**src/rtl/alu_issue_stage.sv**
```systemverilog
// RV32I OP/OP-IMM/LUI/AUIPC decode feeding the ALU through a registered two-entry skid buffer.
// Optional macro ALU_ISSUE_ILLEGAL_EN: issue unsupported encodings as flagged entries instead of dropping them.
module alu_issue_stage (
    input  logic        clk,
    input  logic        rst_n,
    input  logic        flush,
    input  logic        in_valid,
    output logic        in_ready,
    input  logic [31:0] in_insn,
    input  logic [31:0] in_pc,
    input  logic [31:0] in_rs1_val,
    input  logic [31:0] in_rs2_val,
    output logic        out_valid,
    input  logic        out_ready,
    output logic [3:0]  out_alu_ctrl,
    output logic [31:0] out_op1,
    output logic [31:0] out_op2,
    output logic [4:0]  out_rd,
    output logic        out_we,
    output logic        out_illegal
);

    typedef enum logic [3:0] {
        ALU_SLL  = 4'd0,
        ALU_SRL  = 4'd1,
        ALU_SRA  = 4'd2,
        ALU_ADD  = 4'd3,
        ALU_SUB  = 4'd4,
        ALU_XOR  = 4'd5,
        ALU_OR   = 4'd6,
        ALU_AND  = 4'd7,
        ALU_SLT  = 4'd8,
        ALU_SLTU = 4'd9,
        ALU_LUI  = 4'd10
    } alu_ctrl_e;

    typedef struct packed {
        alu_ctrl_e   ctrl;
        logic [31:0] op1;
        logic [31:0] op2;
        logic [4:0]  rd;
        logic        we;
        logic        illegal;
    } entry_t;

    logic [6:0] w_opcode;
    logic [2:0] w_f3;
    logic       w_f7_zero;
    logic       w_f7_alt;
    logic       w_legal;
    entry_t     w_dec;

    assign w_opcode  = in_insn[6:0];
    assign w_f3      = in_insn[14:12];
    assign w_f7_zero = (in_insn[31:25] == 7'b0000000);
    assign w_f7_alt  = (in_insn[31:25] == 7'b0100000);

    always_comb begin
        w_dec      = '0;
        w_dec.ctrl = ALU_ADD;
        w_dec.rd   = in_insn[11:7];
        w_legal    = 1'b1;
        case (w_opcode)
            7'b0110011, 7'b0010011: begin
                w_dec.op1 = in_rs1_val;
                if (w_opcode == 7'b0110011)
                    w_dec.op2 = in_rs2_val;
                else if (w_f3 == 3'b001 || w_f3 == 3'b101)
                    w_dec.op2 = {27'b0, in_insn[24:20]};
                else
                    w_dec.op2 = {{20{in_insn[31]}}, in_insn[31:20]};
                // OP checks funct7 on every funct3; OP-IMM only on the shift forms.
                case (w_f3)
                    3'b000: begin
                        if (w_opcode == 7'b0110011) begin
                            w_dec.ctrl = w_f7_alt ? ALU_SUB : ALU_ADD;
                            w_legal    = w_f7_zero || w_f7_alt;
                        end else begin
                            w_dec.ctrl = ALU_ADD;
                        end
                    end
                    3'b001: begin
                        w_dec.ctrl = ALU_SLL;
                        w_legal    = w_f7_zero;
                    end
                    3'b101: begin
                        w_dec.ctrl = w_f7_alt ? ALU_SRA : ALU_SRL;
                        w_legal    = w_f7_zero || w_f7_alt;
                    end
                    3'b010: w_dec.ctrl = ALU_SLT;
                    3'b011: w_dec.ctrl = ALU_SLTU;
                    3'b100: w_dec.ctrl = ALU_XOR;
                    3'b110: w_dec.ctrl = ALU_OR;
                    default: w_dec.ctrl = ALU_AND;
                endcase
                if (w_opcode == 7'b0110011 && !(w_f3 == 3'b000 || w_f3 == 3'b101))
                    w_legal = w_f7_zero;
            end
            7'b0110111: begin
                w_dec.ctrl = ALU_LUI;
                w_dec.op2  = {in_insn[31:12], 12'b0};
            end
            7'b0010111: begin
                w_dec.ctrl = ALU_ADD;
                w_dec.op1  = in_pc;
                w_dec.op2  = {in_insn[31:12], 12'b0};
            end
            default: w_legal = 1'b0;
        endcase
        w_dec.we = w_legal && (in_insn[11:7] != 5'd0);
        if (!w_legal) begin
            w_dec.ctrl = ALU_ADD;
            w_dec.op1  = '0;
            w_dec.op2  = '0;
`ifdef ALU_ISSUE_ILLEGAL_EN
            w_dec.illegal = 1'b1;
`endif
        end
    end

    entry_t r_main;
    entry_t r_skid;
    logic   r_main_valid;
    logic   r_skid_valid;
    logic   r_in_ready;

    logic w_take;
    logic w_main_free;
    logic w_main_from_skid;
    logic w_main_from_in;
    logic w_skid_load;
    logic w_main_valid_nxt;
    logic w_skid_valid_nxt;

`ifdef ALU_ISSUE_ILLEGAL_EN
    assign w_take = in_valid && r_in_ready;
`else
    assign w_take = in_valid && r_in_ready && w_legal;
`endif

    assign w_main_free = !r_main_valid || out_ready;

    always_comb begin
        w_main_from_skid = 1'b0;
        w_main_from_in   = 1'b0;
        w_skid_load      = 1'b0;
        w_main_valid_nxt = r_main_valid;
        w_skid_valid_nxt = r_skid_valid;
        if (flush) begin
            w_main_valid_nxt = 1'b0;
            w_skid_valid_nxt = 1'b0;
        end else if (w_main_free) begin
            if (r_skid_valid) begin
                w_main_from_skid = 1'b1;
                w_main_valid_nxt = 1'b1;
                w_skid_load      = w_take;
                w_skid_valid_nxt = w_take;
            end else begin
                w_main_from_in   = w_take;
                w_main_valid_nxt = w_take;
                w_skid_valid_nxt = 1'b0;
            end
        end else if (w_take) begin
            w_skid_load      = 1'b1;
            w_skid_valid_nxt = 1'b1;
        end
    end

    always_ff @(posedge clk or negedge rst_n) begin
        if (!rst_n) begin
            r_main       <= '0;
            r_skid       <= '0;
            r_main_valid <= 1'b0;
            r_skid_valid <= 1'b0;
            r_in_ready   <= 1'b1;
        end else begin
            r_main_valid <= w_main_valid_nxt;
            r_skid_valid <= w_skid_valid_nxt;
            r_in_ready   <= !w_skid_valid_nxt;
            if (w_main_from_skid)
                r_main <= r_skid;
            else if (w_main_from_in)
                r_main <= w_dec;
            if (w_skid_load)
                r_skid <= w_dec;
        end
    end

    assign in_ready     = r_in_ready;
    assign out_valid    = r_main_valid;
    assign out_alu_ctrl = r_main.ctrl;
    assign out_op1      = r_main.op1;
    assign out_op2      = r_main.op2;
    assign out_rd       = r_main.rd;
    assign out_we       = r_main.we;
    assign out_illegal  = r_main.illegal;

endmodule

```
**config.mk**
```make
export PLATFORM = ihp-sg13g2
export DESIGN_NAME = alu_issue_stage
export DESIGN_NICKNAME = d
export VERILOG_FILES = /design/src/rtl/alu_issue_stage.sv
export SDC_FILE = /design/constraint.sdc
export NUM_CORES = 1
export LEC_CHECK = 0
export BUFFER_PORTS_ARGS = -buffer_cell sg13g2_buf_2
export CAP_MARGIN = 25
export CELL_PAD_IN_SITES_DETAIL_PLACEMENT = 1
export CELL_PAD_IN_SITES_GLOBAL_PLACEMENT = 2
export CORE_ASPECT_RATIO = 1.2
export CORE_MARGIN = 20
export CORE_UTILIZATION = 33
export DETAILED_ROUTE_END_ITERATION = 12
export MAX_ROUTING_LAYER = Metal4
export PLACE_DENSITY_LB_ADDON = 0.1
export SYNTH_ARGS = -nofsm -noshare
export SYNTH_HDL_FRONTEND = slang
export SYNTH_SLANG_ARGS = --single-unit
export TNS_END_PERCENT = 50
```
**constraint.sdc**
```tcl
create_clock -name clk -period 1.26 [get_ports clk]
set_input_delay 0.063 -clock clk [delete_from_list [all_inputs] [get_ports clk]]
set_output_delay 0.063 -clock clk [all_outputs]
set_load 0.02 [all_outputs]
```
# Word level (Yosys, flattened, before mapping)
# Cells that the tools add are included.
# Widths: inputs -> output; s select.
# word_totals
reg_bits	152
latchBits	0
ramBits	0
rom_bits	0
in_bits	133
out_inout_bits	77
elab_cells	75
n_memories	0
# op_classes
add_sub_neg	0
n_mul	0
n_div	0
n_lt_le_gt_ge	0
n_eq_ne	11
shifts	0
muxes	32
bitwise	0
reduce_logical	18
# op_table
cell	n
$mux 75	2
$pmux 32 s2	2
$mux 68	1
$mux 32	2
$pmux 4 s7	1
$eq 7x6->1 const B	3
$mux 1	18
$eq 7x5->1 const B	2
$eq 3x3->1 const B	3
$pmux 4 s2	1
$logic_not 7->1	1
$eq 3x2->1 const B	2
$mux 3	2
$reduce_bool 5->1	1
$logic_and 1x1->1	4
$logic_or 1x1->1	4
$reduce_bool 2->1	2
$reduce_or 2->1	2
$eq 3x1->1 const B	1
$logic_not 1->1	3
$logic_not 3->1	1
$pmux 1 s3	1
$mux 2	1
$pmux 1 s2	1

# Depth between registers and ports, before layout
# Gate-level depths: netlist (run 1).
# depth
depth_word	12
ltp_mapped	11
mapped_depth_nobuf	6

# Worst setup path after synthesis (run 1)
# Ideal clock, no wire load.
# synth_path
path_type	input-to-reg
startpoint	input in_insn[12]
endpoint	register r_main, in the netlist out_alu_ctrl[1]
setup_time_ps	122
arrival_ps	1191
slack_ps	-53
cell_stages	9
path_buffers	4
cell_sequence	buf_4 -> nor2b_1 -> nand4_1 -> and2_1 -> buf_4 -> a221oi_1 -> buf_8 -> buf_8 -> mux2_1
# synth_via
elab_chain_cells	11
elab_cells_between_ends	23
# synth_lines
element	line_no	source
start, declared	9	input logic [31:0] in_insn,
$eq 3x3->1 or $logic_not 3->1 (tied branches)	73, 96	
$logic_or 1x1->1	96	if (w_opcode == 7'b0110011 && !(w_f3 == 3'b000 || w_f3 == 3'b101))
$logic_not 1->1	96	
$logic_and 1x1->1	96	
$mux 1	96	
$pmux 1 s2	63	case (w_opcode)
$logic_and 1x1->1	138	assign w_take = in_valid && r_in_ready && w_legal;
$mux 1	153	if (r_skid_valid) begin
$mux 1	152	end else if (w_main_free) begin
$mux 1	149	if (flush) begin
$reduce_bool 2->1 (no line)	n/a	
end signal, assigned	181	r_main <= r_skid;
end signal, assigned	183	r_main <= w_dec;
end, declared	121	entry_t r_main;
# Several ways; a longest one is shown, not always the timed one. The select of a mux whose other input is x is not followed.
# A chain may end at the register's enable or synchronous reset.

# Worst setup path in the final report (run 1)
# layout_path
startpoint	register r_main_valid (netlist: out_valid)
endpoint	register r_skid[18] in the netlist's numbering
# layout_via
elab_chain_cells	4
# layout_lines
element	line_no	source
start, declared	123	logic r_main_valid;
start signal, assigned	177	r_main_valid <= w_main_valid_nxt;
$logic_not 1->1	141	assign w_main_free = !r_main_valid || out_ready;
$logic_or 1x1->1	141	
$mux 1	152	
$mux 1	149	
end signal, assigned	185	r_skid <= w_dec;
end, declared	122	entry_t r_skid;
# Every way passes these cells.

==> results of run 1 <==
how the worst min path moves through the flow:
| stage | end | slack (ps) | cells after the start |
|---|---|---|---|
| detailed placement | out_valid | 250 | 2 |
| global placement | out_valid | 240 | 2 |
| CTS | r_skid[18] | 4 | 5 |
| global route | r_skid[9] | 2 | 5 |
| floorplan | out_valid | 150 | 1 |
| finish | r_skid[14] | 30 | 5 |
through the flow:
stage	power, uW	hold slack (ps)	TNS, ps
floorplan	7550	145	-46.4
global placement	8270	236	-34160
detailed placement	8280	245	-37950
CTS	14100	4.19	-1700
global route	14600	1.95	-5060
finish	14100	27.9	-1.81
report_power, final:
group          internal [uW]  switching, uW  total [uW]
clock                   3790           1780        5570
sequential              6900            138        7040
combinational            738            735        1470
total                  11400           2650       14100
cells in the final DEF (no fill, tap or decap), types with 42 or more instances in the layout:
| cell type | synthesis | final |
|---|---|---|
| buf_1 | 32 | 115 |
| buf_8 | 23 | 85 |
| inv_1 | 40 | 49 |
| a21oi_1 | 120 | 88 |
| buf_2 | 23 | 248 |
| a22oi_1 | 47 | 47 |
| dfrbpq_1 | 151 | 151 |
| buf_16 | 4 | 43 |
| nand2b_1 | 55 | 54 |
| o21ai_1 | 76 | 76 |
| nor2_1 | 116 | 69 |
| dlygate4sd3_1 | 0 | 90 |
| a21oi_2 | 10 | 42 |
| nor2_2 | 0 | 47 |
cell usage after synthesis:
library cell,n,share of area
nand4_1,3,0.0021
buf_8,23,0.035
or2_1,3,0.0018
nand3b_1,3,0.0025
and2_1,8,0.0047
nor2b_1,4,0.0024
buf_4,11,0.010
nor3_1,29,0.017
a22oi_1,47,0.033
and4_1,1,0.00094
or4_1,2,0.0019
o21ai_1,76,0.045
nand3_1,14,0.0082
buf_16,4,0.012
a21oi_2,10,0.0094
nor3_2,1,0.0011
buf_1,32,0.015
inv_1,40,0.014
a221oi_1,40,0.038
nor4_1,2,0.0014
nand2b_1,55,0.032
and3_1,33,0.027
tielo,1,0.00047
nand2_1,16,0.0075
buf_2,23,0.014
a21oi_1,120,0.071
mux2_1,34,0.040
dfrbpq_1,151,0.48
a21o_1,18,0.015
nor4_2,1,0.0014
or3_1,1,0.00082
nor2_1,116,0.055
nand2_2,1,0.00071
routing by layer:
| metal | wire, um | vias to the layer above |
|---|---|---|
| Metal1 | - | 4440 |
| Metal2 | 24500 | 3987 |
| Metal3 | 19700 | 75 |
| Metal4 | 639 | 0 |
| Metal5 | 0 | - |
cell type report:
class,count,area share
timing repair buffer,557,0.315
clock buffer,49,0.0643
inverter,40,0.00931
clock inverter,9,0.00210
multi-input combinational,638,0.292
tie,1,0.000310
sequential,151,0.316
logic make-up after synthesis:
group,share of synthesized area
AO/OA/AOI/OAI,0.210
AND/OR/NAND/NOR,0.169
flip-flops,0.480
buffers and inverters,0.100
multiplexers,0.0400
other,0.000471
flip-flops by register name, indices dropped and copies added, names as in the netlist, 4 cells and up:
| signal | flops |
|---|---|
| out_op2 | 32 |
| out_op1 | 32 |
| out_rd | 5 |
| r_skid | 74 |
| out_alu_ctrl | 4 |
repair_timing:
action | 4_1_cts | 5_1_grt
pin swaps | 2 | 7
resized for setup | 83 | 86
endpoints found under the setup margin | 68 | 134
hold buffers | 83 | 7
setup buffers | 6 | 7
endpoints found under the hold margin | 89 | 8
tightest hold or removal path, delay by kind of cell:
family                 cells  cell delay (ps)
AND/OR/NAND/NOR            1               70
buffers and inverters      2               90
AO/OA/AOI/OAI              2              160
==> flow_metrics.tcl, run 1 <==
set metrics [dict create \
    busiest_layer "Metal2" \
    synth_seq_cells 151 \
    nNetsFinal 1571 \
    ys_types 33 \
    dieArea_sq_mm 0.0656 \
    layout-drive-gt1-share 0.345 \
    cpPeakStageDelay_ps 190 \
    p_leak_uw 1.48 \
    drt_first_pass_iters 4 \
    area_delta_synth_final_pct 51.7 \
    setup_ws_ps -1.81 \
    min_period_over_period 1.00 \
    grt_max_degree 17 \
    avgViaCountPerCell 5.88 \
    worstPathMaxFanout 8 \
    fmax_ghz 0.793 \
    tapCellCount 0 \
    wl_per_cell_um 31.1 \
    rows 61 \
    finalNonFillerCells 1445 \
    register_area_sq_mm 0.00740 \
    cp-end-kind "register" \
    cts_buffers 49 \
    cp_cell_sequence "nor2b_2 -> o21ai_1 -> a221oi_1 -> buf_4 -> buf_8 -> buf_16 -> buf_8 -> nand3_1 -> o21ai_1" \
    rsz0062_at_grt "true" \
    crit_required_ps 1510 \
    cts_tree "done" \
    overflow 0 \
    crit_start "out_valid" \
    drc 0 \
    maxSlewViolCount 0 \
    critPathLaunchType "register" \
    setup_viol 1 \
    vdd_drop_max_mv 14.8 \
    crit_type "register to register" \
    hpwl_um 34300 \
    clock_latency_ps 380 \
    r2r_slack_ps -2 \
    grtUsagemetal3 0.144 \
    vias 8502 \
    path_clk_slew_ps 30 \
    tightest_slew_ps 231 \
    violations "max-fanout violations, negative setup slack" \
    ys_warn_count 1 \
    worstSetupPathDepth 9 \
    synthesis.area_sq_mm 0.0154 \
    core_area_sq_mm 0.0454 \
    min_from "in_rs2_val[7]" \
    pre_cts_slack_ps -315 \
    cp-endpoint "r_skid[18]" \
    drv_fanout 1 \
    fin_skew_ps 19.8 \
    use_metal2 0.217 \
    ctsHtreeMaxLevel 5 \
    worst-endpoint-arrival_ps 1510 \
    use_metal4 0.00268 \
    fin_crit_ps 1260 \
    grt_pass1_vias 9448 \
    die_w_um 237 \
    worst_path_max_delay_cell "dfrbpq_1" \
    maxCapViolCount 0 \
    n_antenna_cell 0 \
    root_buffer "buf_8" \
    finalWirelength_um 44900 \
    die_h_um 277 \
    synth_cells 923 \
    antenna_found_initial 0 \
    track_usage 0.123 \
    dp.cells 1284 \
    gp_congestion 0.660 \
    fin_util 0.515 \
    io_buffers 208 \
    timing.final.hold_violations 0 \
    syn_nets 1056 \
    multiInputGateArea_sq_mm 0.00683 \
    post_dp_cell_area_sq_mm 0.0189 \
    drt_first_iter_violations 333 \
    drtAntennaViolNets 0 \
    clockBufferDepth 3 \
    fillers 2965 \
    synth-seq-area-share 0.480 \
    final_area_sq_mm 0.0234 \
    r2r_end "r_skid[18]" \
    crit-reg2reg-launch "out_valid" \
    grt_pass1_wl_um 67400 \
    status "complete, but fails checks" \
    power.density_mw_per_mm2 602 \
    holdCritPathClass "input port to register" \
    start_util 0.340 \
    slew_headroom 0.908 \
    cp.buffers_inverters 4 \
    cts.sinks 151 \
    r2r_cells 9 \
    syn_avg_cell_area_sq_um 16.7 \
    cp_top_family "buffers and inverters" \
    design.portCount 210 \
]
No activity file was read; power rests on OpenSTA's default activity.
==> run 2: changes to the inputs <==
==> constraint.sdc (replaced) <==
create_clock -name clk -period 1.14 [get_ports clk]
set_input_delay 0.057 -clock clk [delete_from_list [all_inputs] [get_ports clk]]
set_output_delay 0.057 -clock clk [all_outputs]
set_load 0.02 [all_outputs]
==> run 2 against run 1 <==
Core utilization increased by 2.9 points. First-iteration DRC count grew 3.6%. Clock skew rose by 3.8 ps. Via count is 1.8% higher. Count of clock-buffer cells in the layout did not move. Wire length grew 0.81%. Design area rose by 5.7%. The run still ends with max-fanout violations, negative setup slack unresolved. Final cell count rose by 2.8%. Critical path depth is the same. Largest power group unchanged. Total power is 10% higher. Sequential power grew 11%.
==> flow_metrics.tcl, run 2 (synthesized netlist as in run 1, its figures left out) <==
set metrics [dict create \
    final_cell_mix "253 x buf_2, 149 x dfrbpq_1, 120 x buf_1, 103 x dlygate4sd3_1, 91 x buf_8" \
    core_area_sq_mm 0.0454 \
    die_w_um 237 \
    design.portCount 210 \
    area_delta_synth_final_pct 60.3 \
    drt_first_pass_iters 4 \
    ctsHtreeMaxLevel 5 \
    wl_per_cell_um 30.5 \
    grt_pass1_wl_um 67000 \
    vias 8654 \
    avgViaCountPerCell 5.82 \
    cpPeakStageDelay_ps 170 \
    drc 0 \
    status "complete, but fails checks" \
    rsz0062_at_grt "true" \
    layout-drive-gt1-share 0.390 \
    antenna_found_initial 0 \
    crit_required_ps 1400 \
    cp-end-kind "register" \
    cp.buffers_inverters 4 \
    die_h_um 277 \
    worst-endpoint-arrival_ps 1530 \
    fin_skew_ps 23.6 \
    maxCapViolCount 0 \
    cts_tree "done" \
    maxSlewViolCount 0 \
    n_antenna_cell 0 \
    setup_ws_ps -125 \
    tightest_slew_ps 242 \
    clockBufferDepth 3 \
    cts_buffers 49 \
    fin_util 0.544 \
    track_usage 0.122 \
    grt_max_degree 17 \
    overflow 0 \
    fin_crit_ps 1270 \
    violations "max-fanout violations, negative setup slack" \
    drv_fanout 1 \
    gp_congestion 0.681 \
    setup_viol 70 \
    hpwl_um 33900 \
    vdd_drop_max_mv 18.8 \
    drtAntennaViolNets 0 \
    grt_pass1_vias 9525 \
    drt_first_iter_violations 345 \
    dieArea_sq_mm 0.0656 \
    path_clk_slew_ps 30 \
    final_common_cell "buf_2" \
    worstPathMaxFanout 8 \
    regMostFlops "r_skid" \
    rows 61 \
    swShare 0.186 \
    slew_headroom 0.904 \
    cp_cell_sequence "nand2b_2 -> nand2b_1 -> nand3b_1 -> a221oi_1 -> buf_1 -> buf_8 -> buf_16 -> buf_2 -> mux2_1" \
    finalWirelength_um 45300 \
    start_util 0.340 \
    seq_power_share 0.501 \
    fillers 2867 \
    combPwrFrac 0.105 \
    largest_reg_flops 74 \
    critPathLaunchType "register" \
    power.density_mw_per_mm2 630 \
    tapCellCount 0 \
    min_period_over_period 1.11 \
    worst_path_max_delay_cell "dfrbpq_1" \
    cp_top_family "buffers and inverters" \
    cts.sinks 151 \
    clock_latency_ps 390 \
    pwr-share-clk 0.394 \
    timing.final.hold_violations 0 \
    intPower_uw 12700 \
    p_leak_uw 1.43 \
    nNetsFinal 1612 \
    io_buffers 208 \
    p_sw_uw 2900 \
    root_buffer "buf_8" \
    crit_type "register to register" \
    holdCritPathClass "input port to register" \
    pre_cts_slack_ps -484 \
    fmax_ghz 0.791 \
]
==> run 2: what timing repair did <==
item                       CTS  global route
setup buffers               13            29
hold buffers                93            11
hold endpoints to repair   105            11
pin swaps                   10            30
resized for setup          139           119
setup endpoints to repair  137           148
cloned                       0             0
==> run 2: final cells by class <==
cell class | instances | area (sq um) | area share
clock buffer | 49 | 1500 | 0.0609
clock inverter | 9 | 49.0 | 0.00198
tie | 1 | 7.26 | 0.000294
inverter | 40 | 218 | 0.00882
multi-input combinational | 638 | 7080 | 0.287
timing repair buffer | 598 | 8440 | 0.342
sequential | 151 | 7400 | 0.300
==> run 2: routing by layer <==
metal / share of wire / wire, um / vias up / global-route usage
Metal2: 0.56 / 25300 / 4025 / 0.220
Metal1: - / - / 4526 / -
Metal3: 0.43 / 19400 / 103 / 0.141
Metal4: 0.012 / 536 / 0 / 0
Metal5: 0 / 0 / - / -
==> run 2: per-stage QoR <==
step	hold WS, ps	instances	total power [uW]	setup TNS (ps)	cell area [sq um]
detailed placement	250	1285	9130	-58480	19000
global route	-2.26	1486	16100	-9120	24700
finish	37.1	1486	15600	-3270	24700
CTS	0.432	1449	15500	-5090	23300
global placement	233	1285	9120	-54580	19000
floorplan	139	923	8350	-14310	15700
==> run 2: path summary, 6_finish.rpt <==
kind / start / to / slack [ps] / cells after the start
max: in_ready / out_op2[31] / -130 / 9
min: in_rs2_val[18] / r_skid[25] / 40 / 6
max reg2reg: in_ready / out_op2[31] / -130 / 9
min reg2reg: out_op1[29] / out_op1[29] / 290 / 2
max in group asynchronous: rst_n / r_skid[55] / 690 / 3
min in group asynchronous: rst_n / r_skid[27] / 140 / 2
==> run 2: worst register-to-register path, stage delays in order, from the launching register on <==
cell and delay [ps]:
dfrbpq_1 170, nand2b_2 110, nand2b_1 50, nand3b_1 110, a221oi_1 150, buf_1 140
buf_8 110, buf_16 90, buf_2 80, mux2_1 150
==> run 2: power groups by stage <==
stage | logic (uW) | registers [uW] | clock network [uW]
2_1_floorplan | 341 | 8010 | 0
3_3_place_gp | 1300 | 7820 | 0
3_5_place_dp | 1310 | 7820 | 0
4_1_cts | 1560 | 7780 | 6210
5_1_grt | 1770 | 7810 | 6490
6_report | 1640 | 7790 | 6130
==> run 3: changes to the inputs <==
--- a/config.mk
+++ b/config.mk
@@ -12,6 +12,7 @@
 export CORE_ASPECT_RATIO = 1.2
 export CORE_MARGIN = 20
 export CORE_UTILIZATION = 33
+export CTS_BUF_LIST = sg13g2_buf_16
 export DETAILED_ROUTE_END_ITERATION = 12
 export MAX_ROUTING_LAYER = Metal4
 export PLACE_DENSITY_LB_ADDON = 0.1
==> run 3 against run 2 <==
The run still ends with max-fanout violations, negative setup slack unresolved. Final cell count down 1.1%. Wire length up 0.43%. First-iteration DRC count down 7.0%. Critical path type is now input port to register. Largest cell class unchanged. Critical path depth up 4. Largest power group is now the clock network. Global-route usage about the same. Count of clock-buffer cells in the layout unchanged.
==> flow_metrics.tcl, run 3 (synthesized netlist as in run 1, its figures left out) <==
set metrics [dict create \
    io_buffers 208 \
    root_buffer "buf_16" \
    cts_buffers 49 \
    die_w_um 237 \
    pre_cts_slack_ps -484 \
    fillers 2809 \
    regMostFlops "r_skid" \
    wl_per_cell_um 31.0 \
    worst-endpoint-arrival_ps 1490 \
    rows 61 \
    hpwl_um 33900 \
    vias 8651 \
    drv_fanout 1 \
    layout-drive-gt1-share 0.398 \
    final_cell_mix "257 x buf_2, 149 x dfrbpq_1, 110 x buf_1, 93 x buf_16, 83 x dlygate4sd3_1" \
    largest_reg_flops 74 \
    tightest_slew_ps 235 \
    crit_type "input port to register" \
    crit_required_ps 1310 \
    cp-end-kind "register" \
    status "complete, but fails checks" \
    multiInputGateArea_sq_mm 0.00709 \
    area_delta_synth_final_pct 64.4 \
    critPathLaunchType "input port" \
    fmax_ghz 0.760 \
    setup_ws_ps -176 \
    drt_first_pass_iters 4 \
    setup_viol 149 \
    gp_congestion 0.681 \
    cts_tree "done" \
    slew_headroom 0.906 \
    ctsHtreeMaxLevel 5 \
    drt_first_iter_violations 321 \
    fin_skew_ps 20.6 \
    rsz0062_at_grt "true" \
    fin_crit_ps 1320 \
    dieArea_sq_mm 0.0656 \
    vdd_drop_max_mv 16.6 \
    clockBufferDepth 3 \
    worstPathMaxFanout 6 \
    clock_latency_ps 300 \
    path_clk_slew_ps 20 \
    holdCritPathClass "input port to register" \
    die_h_um 277 \
    cts.sinks 151 \
    final_common_cell "buf_2" \
    finalWirelength_um 45500 \
    timing.final.hold_violations 0 \
    maxSlewViolCount 0 \
    avgViaCountPerCell 5.89 \
    maxCapViolCount 0 \
    start_util 0.340 \
    overflow 0 \
    nNetsFinal 1595 \
    violations "max-fanout violations, negative setup slack" \
    grt_pass1_vias 9450 \
    grt_pass1_wl_um 66900 \
    core_area_sq_mm 0.0454 \
    register_area_sq_mm 0.00740 \
    fin_total_pwr_uw 17900 \
    drtAntennaViolNets 0 \
    drc 0 \
    min_period_over_period 1.15 \
    n_antenna_cell 0 \
    grt_max_degree 17 \
    antenna_found_initial 0 \
    p_leak_uw 1.41 \
    tapCellCount 0 \
    track_usage 0.122 \
    design.portCount 210 \
    power.density_mw_per_mm2 707 \
]
==> run 3: cell count changes in the layout (fill, tap and decap cells not counted), sizes merged <==
cell / before / now
buf: 544 / 547
dlygate4sd3: 103 / 83
==> run 3: where the power goes <==
part           switching [uW]  total, uW  internal (uW)
sequential                141       7780           7640
clock                    2290       8530           6240
combinational             794       1600            805
total                    3220      17900          14700
==> run 3: critical path, cell delays in order <==
cell and delay (ps):
buf_8 60, nand3b_1 120, buf_4 110, nor3_1 130
o21ai_1 140, buf_2 110, a221oi_1 190, buf_4 210
buf_16 100, buf_1 80, buf_8 80, nor2_1 30
a21oi_1 60
==> run 3: final timing paths <==
kind,start,to,slack (ps),depth (start not counted)
max,in_insn[3],out_alu_ctrl[2],-180,13
min,in_rs1_val[13],r_skid[52],50,3
max reg2reg,in_ready,out_alu_ctrl[2],-120,10
min reg2reg,r_skid[9],r_skid[9],290,2
max in group asynchronous,rst_n,r_skid[56],610,3
min in group asynchronous,rst_n,r_skid[27],230,2
==> run 3: area by class of cell <==
cell class | instances | share of cell area
repair buffers | 581 | 0.329
flip-flops and latches | 151 | 0.292
multi-input cells | 638 | 0.280
clock buffers | 49 | 0.0878
inverters | 40 | 0.00860
clock inverters | 9 | 0.00193
tie cells | 1 | 0.000287
==> run 3: through the flow <==
step / utilization / cells / cell area [sq um] / TNS (ps) / hold slack, ps
after global placement: 0.420 / 1285 / 19000 / -54580 / 233
after detailed placement: 0.420 / 1285 / 19000 / -58480 / 250
after global routing: 0.558 / 1469 / 25300 / -11520 / 5.67
after floorplan: - / 923 / 15700 / -14310 / 139
final: 0.558 / 1469 / 25300 / -12890 / 46.2
after CTS: 0.524 / 1434 / 23800 / -5200 / 2.34
==> run 3: timing repair <==
action / in CTS / in global routing
resized for setup: 145 / 138
endpoints found under the setup margin: 146 / 150
hold endpoints to repair: 68 / 12
pin swaps: 44 / 47
hold buffers: 71 / 12
setup buffers: 22 / 25
==> run 3: per-layer routing <==
| layer | GRT usage | wire length [um] | part of all wire | vias up |
|---|---|---|---|---|
| Metal1 | - | - | - | 4498 |
| Metal2 | 0.220 | 25700 | 0.56 | 4098 |
| Metal3 | 0.141 | 19500 | 0.43 | 55 |
| Metal4 | 0 | 278 | 0.0061 | 0 |
| Metal5 | - | 0 | 0 | - |
